===== config.mk =====
export PLATFORM = asap7
export DESIGN_NAME = wb_prefetch
export DESIGN_NICKNAME = d
export VERILOG_FILES = /design/src/rtl/wb_prefetch_pkg.sv /design/src/rtl/prefetch_fifo.sv /design/src/rtl/wb_prefetch.sv
export SDC_FILE = /design/constraint.sdc
export NUM_CORES = 1
export LEC_CHECK = 0
export BUFFER_PORTS_ARGS = -buffer_cell BUFx2_ASAP7_75t_R
export CAP_MARGIN = 5
export CORE_ASPECT_RATIO = 1.5
export CORE_MARGIN = 1.5
export CORE_UTILIZATION = 27
export CORNER = BC
export CTS_BUF_LIST = BUFx16f_ASAP7_75t_R
export DETAILED_ROUTE_END_ITERATION = 6
export PLACE_DENSITY = 0.53
export SYNTH_ARGS = -nofsm -noshare
export SYNTH_HDL_FRONTEND = slang
export SYNTH_SLANG_ARGS = --single-unit

===== constraint.sdc =====
# times in ps, capacitances in fF
create_clock -name clk_i -period 245 [get_ports clk_i]
set_clock_uncertainty 5 [all_clocks]
set_input_delay 36.75 -clock clk_i [delete_from_list [all_inputs] [get_ports clk_i]]
set_output_delay 36.75 -clock clk_i [all_outputs]
set_load 3 [all_outputs]

===== src/rtl/wb_prefetch_pkg.sv =====
// wb_prefetch_pkg
// Shared definitions for the Wishbone instruction prefetcher:
//   state_t          - bus FSM encoding (IDLE / BUS)
//   WB_SEL_WORD      - byte-lane select driven on every fetch
//   WB_TGA_MEM       - address tag selecting memory space
//   RESET_PC_DEFAULT - default first fetch address after reset
package wb_prefetch_pkg;

    typedef enum logic {
        IDLE = 1'b0,
        BUS  = 1'b1
    } state_t;

    localparam logic [1:0]  WB_SEL_WORD      = 2'b11;
    localparam logic        WB_TGA_MEM       = 1'b0;
    localparam logic [31:0] RESET_PC_DEFAULT = 32'h0000_1000;

endpackage


===== src/rtl/prefetch_fifo.sv =====
// prefetch_fifo
// DEPTH x WIDTH synchronous FIFO holding {instruction, address} pairs.
// Ports:
//   clk, rst      - clock, synchronous active-high reset
//   push, push_data - write request and data (dropped when full without pop)
//   pop           - remove head (ignored when empty)
//   flush         - empty the FIFO; a push in the same cycle is discarded
//   head          - registered copy of the head entry after this cycle's ops
//   count, empty, full - occupancy status
// Valid/ready: an entry is consumed only on a cycle where pop is high and
// empty is low; a push is accepted when not full (or when a pop frees a slot).
module prefetch_fifo #(
    parameter int DEPTH = 4,
    parameter int WIDTH = 64
) (
    input  logic                       clk,
    input  logic                       rst,
    input  logic                       push,
    input  logic [WIDTH-1:0]           push_data,
    input  logic                       pop,
    input  logic                       flush,
    output logic [WIDTH-1:0]           head,
    output logic [$clog2(DEPTH):0]     count,
    output logic                       empty,
    output logic                       full
);

    localparam int AW = $clog2(DEPTH);
    localparam int CW = AW + 1;

    logic [WIDTH-1:0] mem [DEPTH];
    logic [AW-1:0]    wr_ptr;
    logic [AW-1:0]    rd_ptr;
    logic [CW-1:0]    count_q;
    logic [WIDTH-1:0] head_q;

    logic             pop_eff;
    logic             push_eff;
    logic [CW-1:0]    count_after_pop;

    assign empty           = (count_q == '0);
    assign full            = (count_q == CW'(DEPTH));
    assign pop_eff         = pop & ~empty;
    assign push_eff        = push & ~flush & (~full | pop_eff);
    assign count_after_pop = count_q - CW'(pop_eff);

    always_ff @(posedge clk) begin
        if (push_eff) begin
            mem[wr_ptr] <= push_data;
        end
    end

    always_ff @(posedge clk) begin
        if (rst) begin
            wr_ptr  <= '0;
            rd_ptr  <= '0;
            count_q <= '0;
            head_q  <= '0;
        end else if (flush) begin
            wr_ptr  <= '0;
            rd_ptr  <= '0;
            count_q <= '0;
        end else begin
            if (push_eff) begin
                wr_ptr <= wr_ptr + AW'(1);
            end
            if (pop_eff) begin
                rd_ptr <= rd_ptr + AW'(1);
            end
            count_q <= count_after_pop + CW'(push_eff);
            // The head register tracks what the head will be after this edge:
            // a push into an (effectively) empty FIFO bypasses straight to it,
            // otherwise a pop exposes the next stored entry.
            if (push_eff && (count_after_pop == '0)) begin
                head_q <= push_data;
            end else if (pop_eff && (count_after_pop != '0)) begin
                head_q <= mem[rd_ptr + AW'(1)];
            end
        end
    end

    assign head  = head_q;
    assign count = count_q;

endmodule


===== src/rtl/wb_prefetch.sv =====
// wb_prefetch
// Wishbone classic read master that fetches sequential 32-bit instruction
// words from fetch_pc and buffers {word, address} in a small FIFO for the
// fetch stage. A branch flushes the FIFO, abandons any bus cycle and restarts
// fetching at the (word-aligned) target.
// Optional feature macro: WB_PREFETCH_TIMEOUT_EN - ack watchdog; after TIMEOUT
// unacknowledged BUS cycles the request is dropped, err_o pulses and the same
// address is retried.
// Ports:
//   clk_i, rst_i               - clock, synchronous active-high reset
//   branch_i, branch_target_i  - flush and redirect
//   pop_i, valid_o             - consumer handshake on the FIFO head
//   insn_o, insn_adr_o         - head word and its byte address
//   wb_*                       - Wishbone classic master (read only)
//   err_o                      - bus timeout pulse (0 without the feature)
//   dbg_state                  - current bus FSM state
// Handshake: the head is consumed on a cycle where valid_o and pop_i are both
// high; pop_i while valid_o is low, or together with branch_i, has no effect.
module wb_prefetch
    import wb_prefetch_pkg::*;
#(
    parameter int          DEPTH    = 4,
    parameter logic [31:0] RESET_PC = RESET_PC_DEFAULT,
    parameter int          TIMEOUT  = 16
) (
    input  logic        clk_i,
    input  logic        rst_i,
    input  logic        branch_i,
    input  logic [31:0] branch_target_i,
    input  logic        pop_i,
    output logic        valid_o,
    output logic [31:0] insn_o,
    output logic [31:0] insn_adr_o,
    output logic [31:0] wb_adr_o,
    input  logic [31:0] wb_dat_i,
    output logic        wb_we_o,
    output logic [1:0]  wb_sel_o,
    output logic        wb_tga_o,
    output logic        wb_stb_o,
    output logic        wb_cyc_o,
    input  logic        wb_ack_i,
    output logic        err_o,
    output state_t      dbg_state
);

    localparam int CW = $clog2(DEPTH) + 1;

    if (DEPTH < 2 || (DEPTH & (DEPTH - 1)) != 0 || TIMEOUT < 1) begin : g_bad_param
        $error("wb_prefetch: DEPTH must be a power of 2 >= 2 and TIMEOUT >= 1");
    end

    state_t        state;
    logic [31:0]   fetch_pc;
    logic          cyc_q;

    logic          push;
    logic          pop_eff;
    logic [63:0]   fifo_head;
    logic [CW-1:0] fifo_count;
    logic          fifo_empty;
    logic          fifo_full;
    logic [CW-1:0] count_after;
    logic          tmo_hit;
    logic          unused_tgt_lsb;

    // Bits [1:0] of the target are forced to zero.
    assign unused_tgt_lsb = ^branch_target_i[1:0];

    assign push        = (state == BUS) & wb_ack_i & ~branch_i;
    assign pop_eff     = pop_i & ~fifo_empty;
    assign count_after = fifo_count + CW'(push) - CW'(pop_eff);

    prefetch_fifo #(
        .DEPTH (DEPTH),
        .WIDTH (64)
    ) u_fifo (
        .clk       (clk_i),
        .rst       (rst_i),
        .push      (push),
        .push_data ({wb_dat_i, fetch_pc}),
        .pop       (pop_i),
        .flush     (branch_i),
        .head      (fifo_head),
        .count     (fifo_count),
        .empty     (fifo_empty),
        .full      (fifo_full)
    );

`ifdef WB_PREFETCH_TIMEOUT_EN
    localparam int TW = $clog2(TIMEOUT + 1);

    logic [TW-1:0] tmo_cnt;
    logic          err_q;

    assign tmo_hit = (state == BUS) & ~wb_ack_i & (tmo_cnt == TW'(TIMEOUT - 1));

    always_ff @(posedge clk_i) begin
        if (rst_i || branch_i) begin
            tmo_cnt <= '0;
            err_q   <= 1'b0;
        end else begin
            err_q <= tmo_hit;
            if (state != BUS || wb_ack_i || tmo_hit) begin
                tmo_cnt <= '0;
            end else begin
                tmo_cnt <= tmo_cnt + TW'(1);
            end
        end
    end

    assign err_o = err_q;
`else
    assign tmo_hit = 1'b0;
    assign err_o   = 1'b0;
`endif

    // Bus FSM. cyc/stb are one register; wb_adr_o is fetch_pc itself, so all
    // Wishbone outputs come straight from flops.
    always_ff @(posedge clk_i) begin
        if (rst_i) begin
            state    <= IDLE;
            fetch_pc <= RESET_PC;
            cyc_q    <= 1'b0;
        end else if (branch_i) begin
            state    <= IDLE;
            fetch_pc <= {branch_target_i[31:2], 2'b00};
            cyc_q    <= 1'b0;
        end else begin
            case (state)
                IDLE: begin
                    if (!fifo_full) begin
                        state <= BUS;
                        cyc_q <= 1'b1;
                    end
                end
                BUS: begin
                    if (wb_ack_i) begin
                        fetch_pc <= fetch_pc + 32'd4;
                        // Only keep requesting while a slot is guaranteed free.
                        if (count_after >= CW'(DEPTH)) begin
                            state <= IDLE;
                            cyc_q <= 1'b0;
                        end
                    end else if (tmo_hit) begin
                        state <= IDLE;
                        cyc_q <= 1'b0;
                    end
                end
                default: begin
                    state <= IDLE;
                    cyc_q <= 1'b0;
                end
            endcase
        end
    end

    assign wb_adr_o   = fetch_pc;
    assign wb_cyc_o   = cyc_q;
    assign wb_stb_o   = cyc_q;
    assign wb_we_o    = 1'b0;
    assign wb_sel_o   = WB_SEL_WORD;
    assign wb_tga_o   = WB_TGA_MEM;
    assign valid_o    = ~fifo_empty;
    assign insn_o     = fifo_head[63:32];
    assign insn_adr_o = fifo_head[31:0];
    assign dbg_state  = state;

endmodule


# Word level (Yosys, flattened, before mapping)
# Memories as Yosys holds them, arrays and structs flattened.
# Cells that the tools add are included.
[classes]
muxes = 15
n_bitwise = 10
n_reduce_logical = 13
n_addsub = 7
n_lt_le_gt_ge = 1
eq_ne = 4
[op_table]
columns = ["operator", "n"]
rows = [
  ["64-bit 2-to-1 mux", 2],
  ["32-bit 2-to-1 mux", 3],
  ["32-bit by 3-bit adder with 32-bit output, second input constant", 1],
  ["1-bit 2-to-1 mux", 8],
  ["3-bit by 1-bit adder with 3-bit output", 2],
  ["3-bit zero test", 2],
  ["2-bit AND reduction", 3],
  ["2-bit nonzero test", 3],
  ["3-bit by 1-bit subtractor with 3-bit output", 2],
  ["1-bit AND", 5],
  ["2-bit by 1-bit adder with 2-bit output, second input constant", 2],
  ["2-bit != test, second input constant", 2],
  ["1-bit inverter", 4],
  ["1-bit case mux with 2 select lines", 2],
  ["3-bit equality test, second input constant", 1],
  ["3-bit >= comparator, second input constant", 1],
  ["3-bit AND reduction", 1],
  ["3-bit nonzero test", 1],
  ["1-bit logical AND", 2],
  ["2-bit by 1-bit != test with 1-bit output, second input constant", 1],
  ["2-bit OR reduction", 1],
  ["1-bit OR", 1],
]
[totals]
elab_cells = 59
inputBits = 69
out_inout_bits = 105
mem_count = 1
reg_bits = 105
mem_bits_rw = 256
[memory_table]
columns = ["memory", "words", "word_bits", "read_ports", "rd_ports_with_merged_regs", "wr", "line", "source"]
rows = [
  ["u_fifo.mem", 4, 64, 1, 0, 1, "prefetch_fifo.sv:31", "logic [WIDTH-1:0] mem [DEPTH];"],
]

# Depth between registers and ports, before layout
# Gate-level depths: netlist (run 1).
[logic_depth]
depth_word = 8
depth_mapped = 9
mapped_depth_nobuf = 5

# Cells and area by module
# From an unflattened synthesis (run 1), not the netlist that was laid out.
[unflattened]
cells_unflattened = 2215
area_unflattened_um2 = 271.057
[modules_own_cells]
columns = ["module", "cells_per_inst", "seq_area_each_um2", "n_inst", "area_per_inst_um2"]
rows = [
  ["prefetch_fifo", 1934, 95.353, 1, 239.535],
  ["wb_prefetch", 281, 9.331, 1, 31.522],
]

# Least setup slack after synthesis (run 1)
# Ideal clock, no wire load.
[synth_path]
kind = "register to register"
from = "register fetch_pc[3], in the netlist wb_adr_o[3]"
to = "register fetch_pc[20], in the netlist wb_adr_o[20]"
n_path_buf = 1
path_stages_with_launch = 7
t_required_ps = 225.0
setup_time_ps = 15.0
synth_period_minus_slack_ps = 217.0
arrival_ps = 197.0
slack_ps = 28.0
cell_sequence = "DFFHQNx1 OR4x1 OR4x1 BUFx4f OR5x1 NAND2x1 OR2x2"
[synth_via]
elab_chain_cells = 4
[synth_lines]
columns = ["element", "line", "source"]
rows = [
  ["from (decl)", "wb_prefetch.sv:53", "logic [31:0] fetch_pc;"],
  ["from (signal assigned)", "wb_prefetch.sv:126", "fetch_pc <= {branch_target_i[31:2], 2'b00};"],
  ["from (signal assigned)", "wb_prefetch.sv:138", "fetch_pc <= fetch_pc + 32'd4;"],
  ["32-bit by 3-bit adder with 32-bit output", "wb_prefetch.sv:138", ""],
  ["32-bit 2-to-1 mux", "wb_prefetch.sv:137", "if (wb_ack_i) begin"],
  ["32-bit 2-to-1 mux", "wb_prefetch.sv:129", "case (state)"],
  ["32-bit 2-to-1 mux", "wb_prefetch.sv:124", "end else if (branch_i) begin"],
]
# No other way between the ends. The select of a mux whose other input is x is not followed.
# A chain may end at the register's enable or synchronous reset.

# Final worst setup path (run 1)
[layout_path]
from = "register u_fifo.count_q[2], in the netlist u_fifo.count[2]"
to = "register u_fifo.head_q[36], in the netlist u_fifo.head[36]"
[layout_via]
elab_chain_cells = 8
elab_cells_between_ends = 15
cone_classes = "1 x add/sub; 1 x eq/ne; 1 x mux; 5 x bitwise; 7 x reduce/logical"
[layout_lines]
columns = ["element", "line", "source"]
rows = [
  ["from (decl)", "prefetch_fifo.sv:34", "logic [CW-1:0] count_q;"],
  ["from (signal assigned)", "prefetch_fifo.sv:70", "count_q <= count_after_pop + CW'(push_eff);"],
  ["3-bit zero test", "prefetch_fifo.sv:41", "assign empty = (count_q == '0);"],
  ["1-bit inverter", "prefetch_fifo.sv:43", "assign pop_eff = pop & ~empty;"],
  ["1-bit AND", "prefetch_fifo.sv:43", ""],
  ["3-bit by 1-bit subtractor with 3-bit output or 1-bit OR (tied branches)", "prefetch_fifo.sv:45, prefetch_fifo.sv:44", ""],
  ["3-bit nonzero test (tied with other cells)", "prefetch_fifo.sv:76", "end else if (pop_eff && (count_after_pop != '0)) begin"],
  ["1-bit logical AND, on equally long branches", "prefetch_fifo.sv:76, prefetch_fifo.sv:74", ""],
  ["2-bit nonzero test (no source line)", "-", ""],
  ["2-bit AND reduction (no source line)", "-", ""],
  ["to (signal assigned)", "prefetch_fifo.sv:75", "head_q <= push_data;"],
  ["to (signal assigned)", "prefetch_fifo.sv:77", "head_q <= mem[rd_ptr + AW'(1)];"],
  ["to (decl)", "prefetch_fifo.sv:35", "logic [WIDTH-1:0] head_q;"],
]
# Several ways; a longest one is shown, not always the timed one.

==> results.yml, run 1 <==
cells_and_area:
  final_area_um2: 274
  fillers: 4008
  fin_cells: 2443
  num_antenna_cells: 0
  nNetsFinal: 2232
  syn_to_final_growth_pct: 15.2
  drive_above_1_share_pct: 42.5
detailed_routing:
  wl_m2_um: 2310
  route.m3.wl_um: 3160
  num_vias: 17256
  route.m4.wl_um: 381
  wire_per_inst_um: 2.46
  drt_iter0_drc: 302
  first_pass_iters: 4
  routed_wl_um: 6010
  drtAntennaViolNets: 0
  vias_per_cell: 7.06
  drc: 0
synth:
  ys_seq_area_share_pct: 42.7
  synth-seq-cells: 349
  synth.distinct_cells: 30
  syn_area_um2: 238
  syn_inst: 1907
  synth.avg_cell_area_um2: 0.125
  yosys_warnings: 1
setup_path:
  crit_path_max_incr_delay_ps: 54
  crit_chain: "NAND2x1, OR5x2, AOI21x1, AND2x4, BUFx3, AO32x1"
  cp.arrival_ps: 274
  critPathTopFamily: "simple AND/OR/NAND/NOR gates"
  required_ps: 288
  crit_type: "register to register"
  crit_slowest_cell: "DFFHQNx1"
  critical_path.endpoint_type: "register"
  cp_max_fo: 16
  crit_path_start_kind: "register"
  path_buf_inv: 1
die:
  die_w_um: 27.2
  design.core.area_um2: 875
  initial_core_util_pct: 27.2
  rows: 134
  die_h_um: 39.4
  io_pins: 174
  dieArea_um2: 1070
timing:
  final.min_clock_period_ps: 231
  max_slew_margin_pct: 73.0
  finalSetupTns_ps: 0
  min_period_over_period_pct: 94.2
  setup_viol: 0
  slew_violations: 0
  grt_setup_unrepaired: "false"
  hold_viol_final: 0
  tightest_slew_ps: 86.3
  fin_hold_ws_ps: 7.53
  fmax_mhz: 4330
place:
  numPortBuffers: 162
  dp_cells: 2300
  dpl.hpwl_um: 4260
  dpl_cell_area_um2: 258
  gp_congestion: 0.546
cts:
  cts_sinks: 349
  cts_buffers: 20
  clk_latency_ps: 62
  cts_tree: "done"
  htreeDepth: 1
  cts_root_buf: "BUFx16f"
  clk_path_buf_depth: 3
  clk_pin_slew_ps: 16
hold_path:
  hold_class: "input pin to register"
run_status:
  status: "finished clean"
global_route:
  grt_pass1_vias: 15932
  grt_start_max_net_pins: 65
  grt_pass1_wl_um: 8960
  grt_usage_pct: 6.54
  grt_remaining_overflow: 0
power:
  power_uw: 4700
  p_per_area_nw_per_um2: 17100
  max-vdd-ir-drop_v: 0.00557
  p_leak_uw: 0.196
job:
  drv_cap: 0
==> synthesized netlist by cell type <==
library cell,n,share of area [%]
DFFHQNx1,349,43
NAND2x1,328,12
INVx1,232,4.3
OA21x2,193,8.3
OA211x2,126,6.2
BUFx2,110,3.4
AO21x1,86,3.2
AND2x2,83,3.0
OR3x1,82,3.0
AO32x1,77,3.8
OR2x2,75,2.8
BUFx3,39,1.4
AND3x1,30,1.1
OR4x1,23,0.99
OR5x1,11,0.54
XNOR2x2,11,0.74
BUFx6f,9,0.55
NOR2x1,9,0.33
OAI21x1,9,0.44
AOI21x1,5,0.24
AND4x1,4,0.17
AO221x1,4,0.24
BUFx4f,4,0.20
NOR2x2,2,0.12
AND2x4,1,0.061
INVx3,1,0.031
NOR3x1,1,0.067
OA31x2,1,0.092
TIEHIx1,1,0.018
TIELOx1,1,0.018
==> worst paths after layout <==
check                           from               to  slack, ps  cells past startpoint
hold reg to reg      u_fifo.head[49]  u_fifo.head[49]         38                      2
setup / recovery     u_fifo.count[2]  u_fifo.head[36]         14                      6
setup reg to reg     u_fifo.count[2]  u_fifo.head[36]         14                      6
hold / removal    branch_target_i[9]      wb_adr_o[9]          8                      4
==> sequential cells by signal (all words and copies together), names as in the netlist <==
register       count
u_fifo.head       62
u_fifo.wr_ptr      2
u_fifo.rd_ptr      2
wb_cyc_o           1
u_fifo.count       3
dbg_state          1
u_fifo.mem       248
wb_adr_o          30
==> routing by layer <==
metal / up-vias / part of all wire (%) / track usage [%]
M1: 6827 / - / -
M2: 9601 / 38 / 14.0
M3: 705 / 53 / 14.7
M4: 121 / 6.3 / 1.30
M5: 2 / 2.5 / 1.33
M6: 0 / 0 / 0
M7: - / 0 / 0
==> through the flow <==
step	worst slack [ps]	utilization [%]
after floorplan	28.0	-
after detailed placement	8.85	29.5
after CTS	12.1	31.3
after global routing	2.62	31.3
after global placement	10.8	29.5
final	14.1	31.3
==> cell usage in the layout (no fill, tap or decap), drive strengths merged, types with 30 or more instances in the layout <==
| master | synthesis | routed |
|---|---|---|
| BUF | 162 | 411 |
| DFFHQN | 349 | 349 |
| NAND2 | 328 | 328 |
| INV | 233 | 244 |
| OA21 | 193 | 193 |
| OA211 | 126 | 126 |
| AO21 | 86 | 86 |
| AND2 | 84 | 84 |
| OR3 | 82 | 82 |
| AO32 | 77 | 77 |
| OR2 | 75 | 75 |
| AND3 | 30 | 30 |
==> layout make-up <==
class	count	area, um^2	share of cell area, %
Sequential cell	349	102	37.1
Tap cell	268	7.81	2.85
Multi-Input combinational cell	1161	113	41.2
Tie cell	9	0.394	0.144
Clock inverter	12	1.04	0.377
Timing Repair Buffer	389	32.9	12.0
Clock buffer	22	7.06	2.57
Inverter	233	10.2	3.73
==> worst register-to-register path, delay by kind of cell (launching register included) <==
family	cells	stage delay, ps
AO/OA/AOI/OAI	2	50
buffers and inverters	1	23
flip-flops	1	54
AND/OR/NAND/NOR	3	87
==> cells by family (layout without fill, tap and decap cells) <==
family / after synthesis / after routing / share of synthesized area (%)
compound gates: 501 / 501 / 22.4
xor+xnor: 11 / 11 / 0.741
other cells: 2 / 9 / 0.0367
buf+inv: 395 / 656 / 9.84
flops: 349 / 349 / 42.7
simple gates: 649 / 649 / 24.2
==> report_power, final <==
part / leakage [uW] / internal, uW / switching [uW] / total, uW
clock network: 0.00775 / 842 / 818 / 1660
registers: 0.0524 / 2340 / 78.4 / 2420
logic: 0.136 / 332 / 287 / 620
==> timing repair <==
action                                  CTS  global route
resized for setup                         0             3
endpoints found under the hold margin   162             0
hold buffers                            107             0
endpoints found under the setup margin    0            20
setup buffers                             0             2
No activity file was read; power rests on OpenSTA's default activity.
==> run 2: changes to the inputs <==
--- a/config.mk
+++ b/config.mk
@@ -14,5 +14,5 @@
 export CTS_BUF_LIST = BUFx16f_ASAP7_75t_R
 export DETAILED_ROUTE_END_ITERATION = 6
-export PLACE_DENSITY = 0.53
+export PLACE_DENSITY = 0.54
 export SYNTH_ARGS = -nofsm -noshare
 export SYNTH_HDL_FRONTEND = slang
==> constraint.sdc (replaced) <==
# times in ps, capacitances in fF
create_clock -name clk_i -period 190 [get_ports clk_i]
set_clock_uncertainty 5 [all_clocks]
set_input_delay 9.5 -clock clk_i [delete_from_list [all_inputs] [get_ports clk_i]]
set_output_delay 9.5 -clock clk_i [all_outputs]
set_load 3 [all_outputs]
==> results.yml, run 2 (synthesis gave the netlist of run 1 again) <==
detailed_routing:
  routed_wl_um: 6760
  vias_per_cell: 6.89
  top_layer: "M5"
  num_vias: 18615
  first_pass_iters: 4
  drt_iter0_drc: 392
  drc: 0
  drtAntennaViolNets: 0
  wl_m2_um: 2500
  wire_per_inst_um: 2.50
  route.m3.wl_um: 3700
  route.m4.wl_um: 438
place:
  gp_congestion: 0.535
  dpl.hpwl_um: 4520
  place_ws_ps: -22.6
  dpl_cell_area_um2: 269
  numPortBuffers: 162
die:
  io_pins: 174
  design.core.area_um2: 875
  die_w_um: 27.2
  dieArea_um2: 1070
  initial_core_util_pct: 27.2
  die_h_um: 39.4
  rows: 134
power:
  switching_share_pct: 25.4
  seq_power_share_pct: 49.8
  p_switching_uw: 1600
  p_clk_share_pct: 34.9
  power_uw: 6300
  p_leak_uw: 0.258
  max-vdd-ir-drop_v: 0.00912
  power_frac_comb_pct: 15.3
  p_int_uw: 4700
  p_per_area_nw_per_um2: 19800
cells_and_area:
  nNetsFinal: 2490
  regArea_um2: 102
  mostFrequentLayoutCells: "399 x BUFx2, 345 x DFFHQNx1, 225 x INVx1, 197 x NAND2x1, 193 x OA21x2"
  largest_reg_flops: 248
  fillers: 4044
  num_antenna_cells: 0
  drive_above_1_share_pct: 54.6
  multiInputGateArea_um2: 124
  utilization_pct: 36.3
  syn_to_final_growth_pct: 33.4
  layout_commonest_cell: "BUFx2"
  final_area_um2: 318
  regMostFlops: "u_fifo.mem"
setup_path:
  cp_num_cells: 8
  crit_path_frequent_cell: "BUFx6f"
  crit_chain: "BUFx3, INVx2, OR4x1, AND4x2, BUFx6f, BUFx6f, NAND2x1, OA21x2"
  crit_type: "register to register"
  crit_slowest_cell: "DFFHQNx1"
  crit_path_max_incr_delay_ps: 49
  rr_worst_depth: 8
  required_ps: 233
  path_buf_inv: 4
  critPathTopFamily: "buffers and inverters"
  cp_max_fo: 12
  cp.arrival_ps: 255
  crit_path_start_kind: "register"
  critical_path.endpoint_type: "register"
job:
  drv_cap: 0
timing:
  slew_violations: 0
  fmax_mhz: 4720
  final.min_clock_period_ps: 212
  tightest_slew_ps: 73.2
  fin_hold_ws_ps: 5.50
  max_slew_margin_pct: 77.1
  setup_slack_ps: -21.7
  setup_viol: 330
  min_period_over_period_pct: 111
  grt_setup_unrepaired: "true"
  hold_viol_final: 0
cts:
  clk_path_buf_depth: 3
  cts_sinks: 349
  cts_root_buf: "BUFx16f"
  clk_latency_ps: 60
  clk_pin_slew_ps: 15
  cts_tree: "done"
  htreeDepth: 1
  cts_buffers: 20
hold_path:
  hold_depth: 6
  hold_class: "input pin to register"
global_route:
  grt_start_max_net_pins: 38
  grt_pass1_wl_um: 9780
  grt_pass1_vias: 17367
  grt_usage_pct: 7.17
  grt_remaining_overflow: 0
run_status:
  violations: "setup timing"
  status: "complete, but fails checks"
==> run 2: worst min-delay path, delay by kind of cell <==
kind	cells	cell delay, ps
and+or+nand+nor	2	25
buffers and inverters	3	35
AOI/OAI and AO/OA	1	11
==> run 2: what timing repair did <==
action / 4_1_cts / 5_1_grt
resized for setup: 156 / 143
hold buffers: 239 / 0
endpoints found under the hold margin: 193 / 0
setup endpoints to repair: 321 / 343
setup buffers: 16 / 20
cloned: 26 / 15
pin swaps: 12 / 67
==> run 2: per-stage QoR <==
stage / std cells / setup TNS [ps]
final: 2703 / -4745
after global routing: 2703 / -6477
after CTS: 2675 / -4316
after detailed placement: 2358 / -5191
after global placement: 2358 / -4803
after floorplan: 1914 / -2438
==> run 2: path summary, 6_finish.rpt <==
path / from / end / slack [ps]
worst max-delay path: u_fifo.count[0] / u_fifo.mem[0][26] / -22
worst min register to register: u_fifo.head[59] / u_fifo.head[59] / 38
worst max register to register: u_fifo.count[0] / u_fifo.mem[0][26] / -22
worst min-delay path: branch_target_i[5] / wb_adr_o[5] / 6
==> run 2: cell type report <==
class	instances	share of cell area (%)
flip-flops and latches	349	32.1
well taps	268	2.46
clock inverters	13	0.358
multi-input cells	1161	39.1
repair buffers	647	20.4
tie cells	9	0.124
inverters	233	3.27
clock buffers	23	2.32
==> run 2: power groups by stage <==
stage / clock network (uW) / registers [uW] / logic [uW]
floorplan: 0 / 3210 / 621
global placement: 0 / 3210 / 789
detailed placement: 0 / 3210 / 794
CTS: 2230 / 3140 / 938
global route: 2310 / 3140 / 1010
finish: 2200 / 3140 / 963
==> run 2: metal layers <==
metal  up-vias  track usage (%)
M1        7345                -
M2       10388             15.1
M3         766             16.6
M4         116             1.38
M5           0             1.22
M6           0           0.0116
M7           -           0.0511
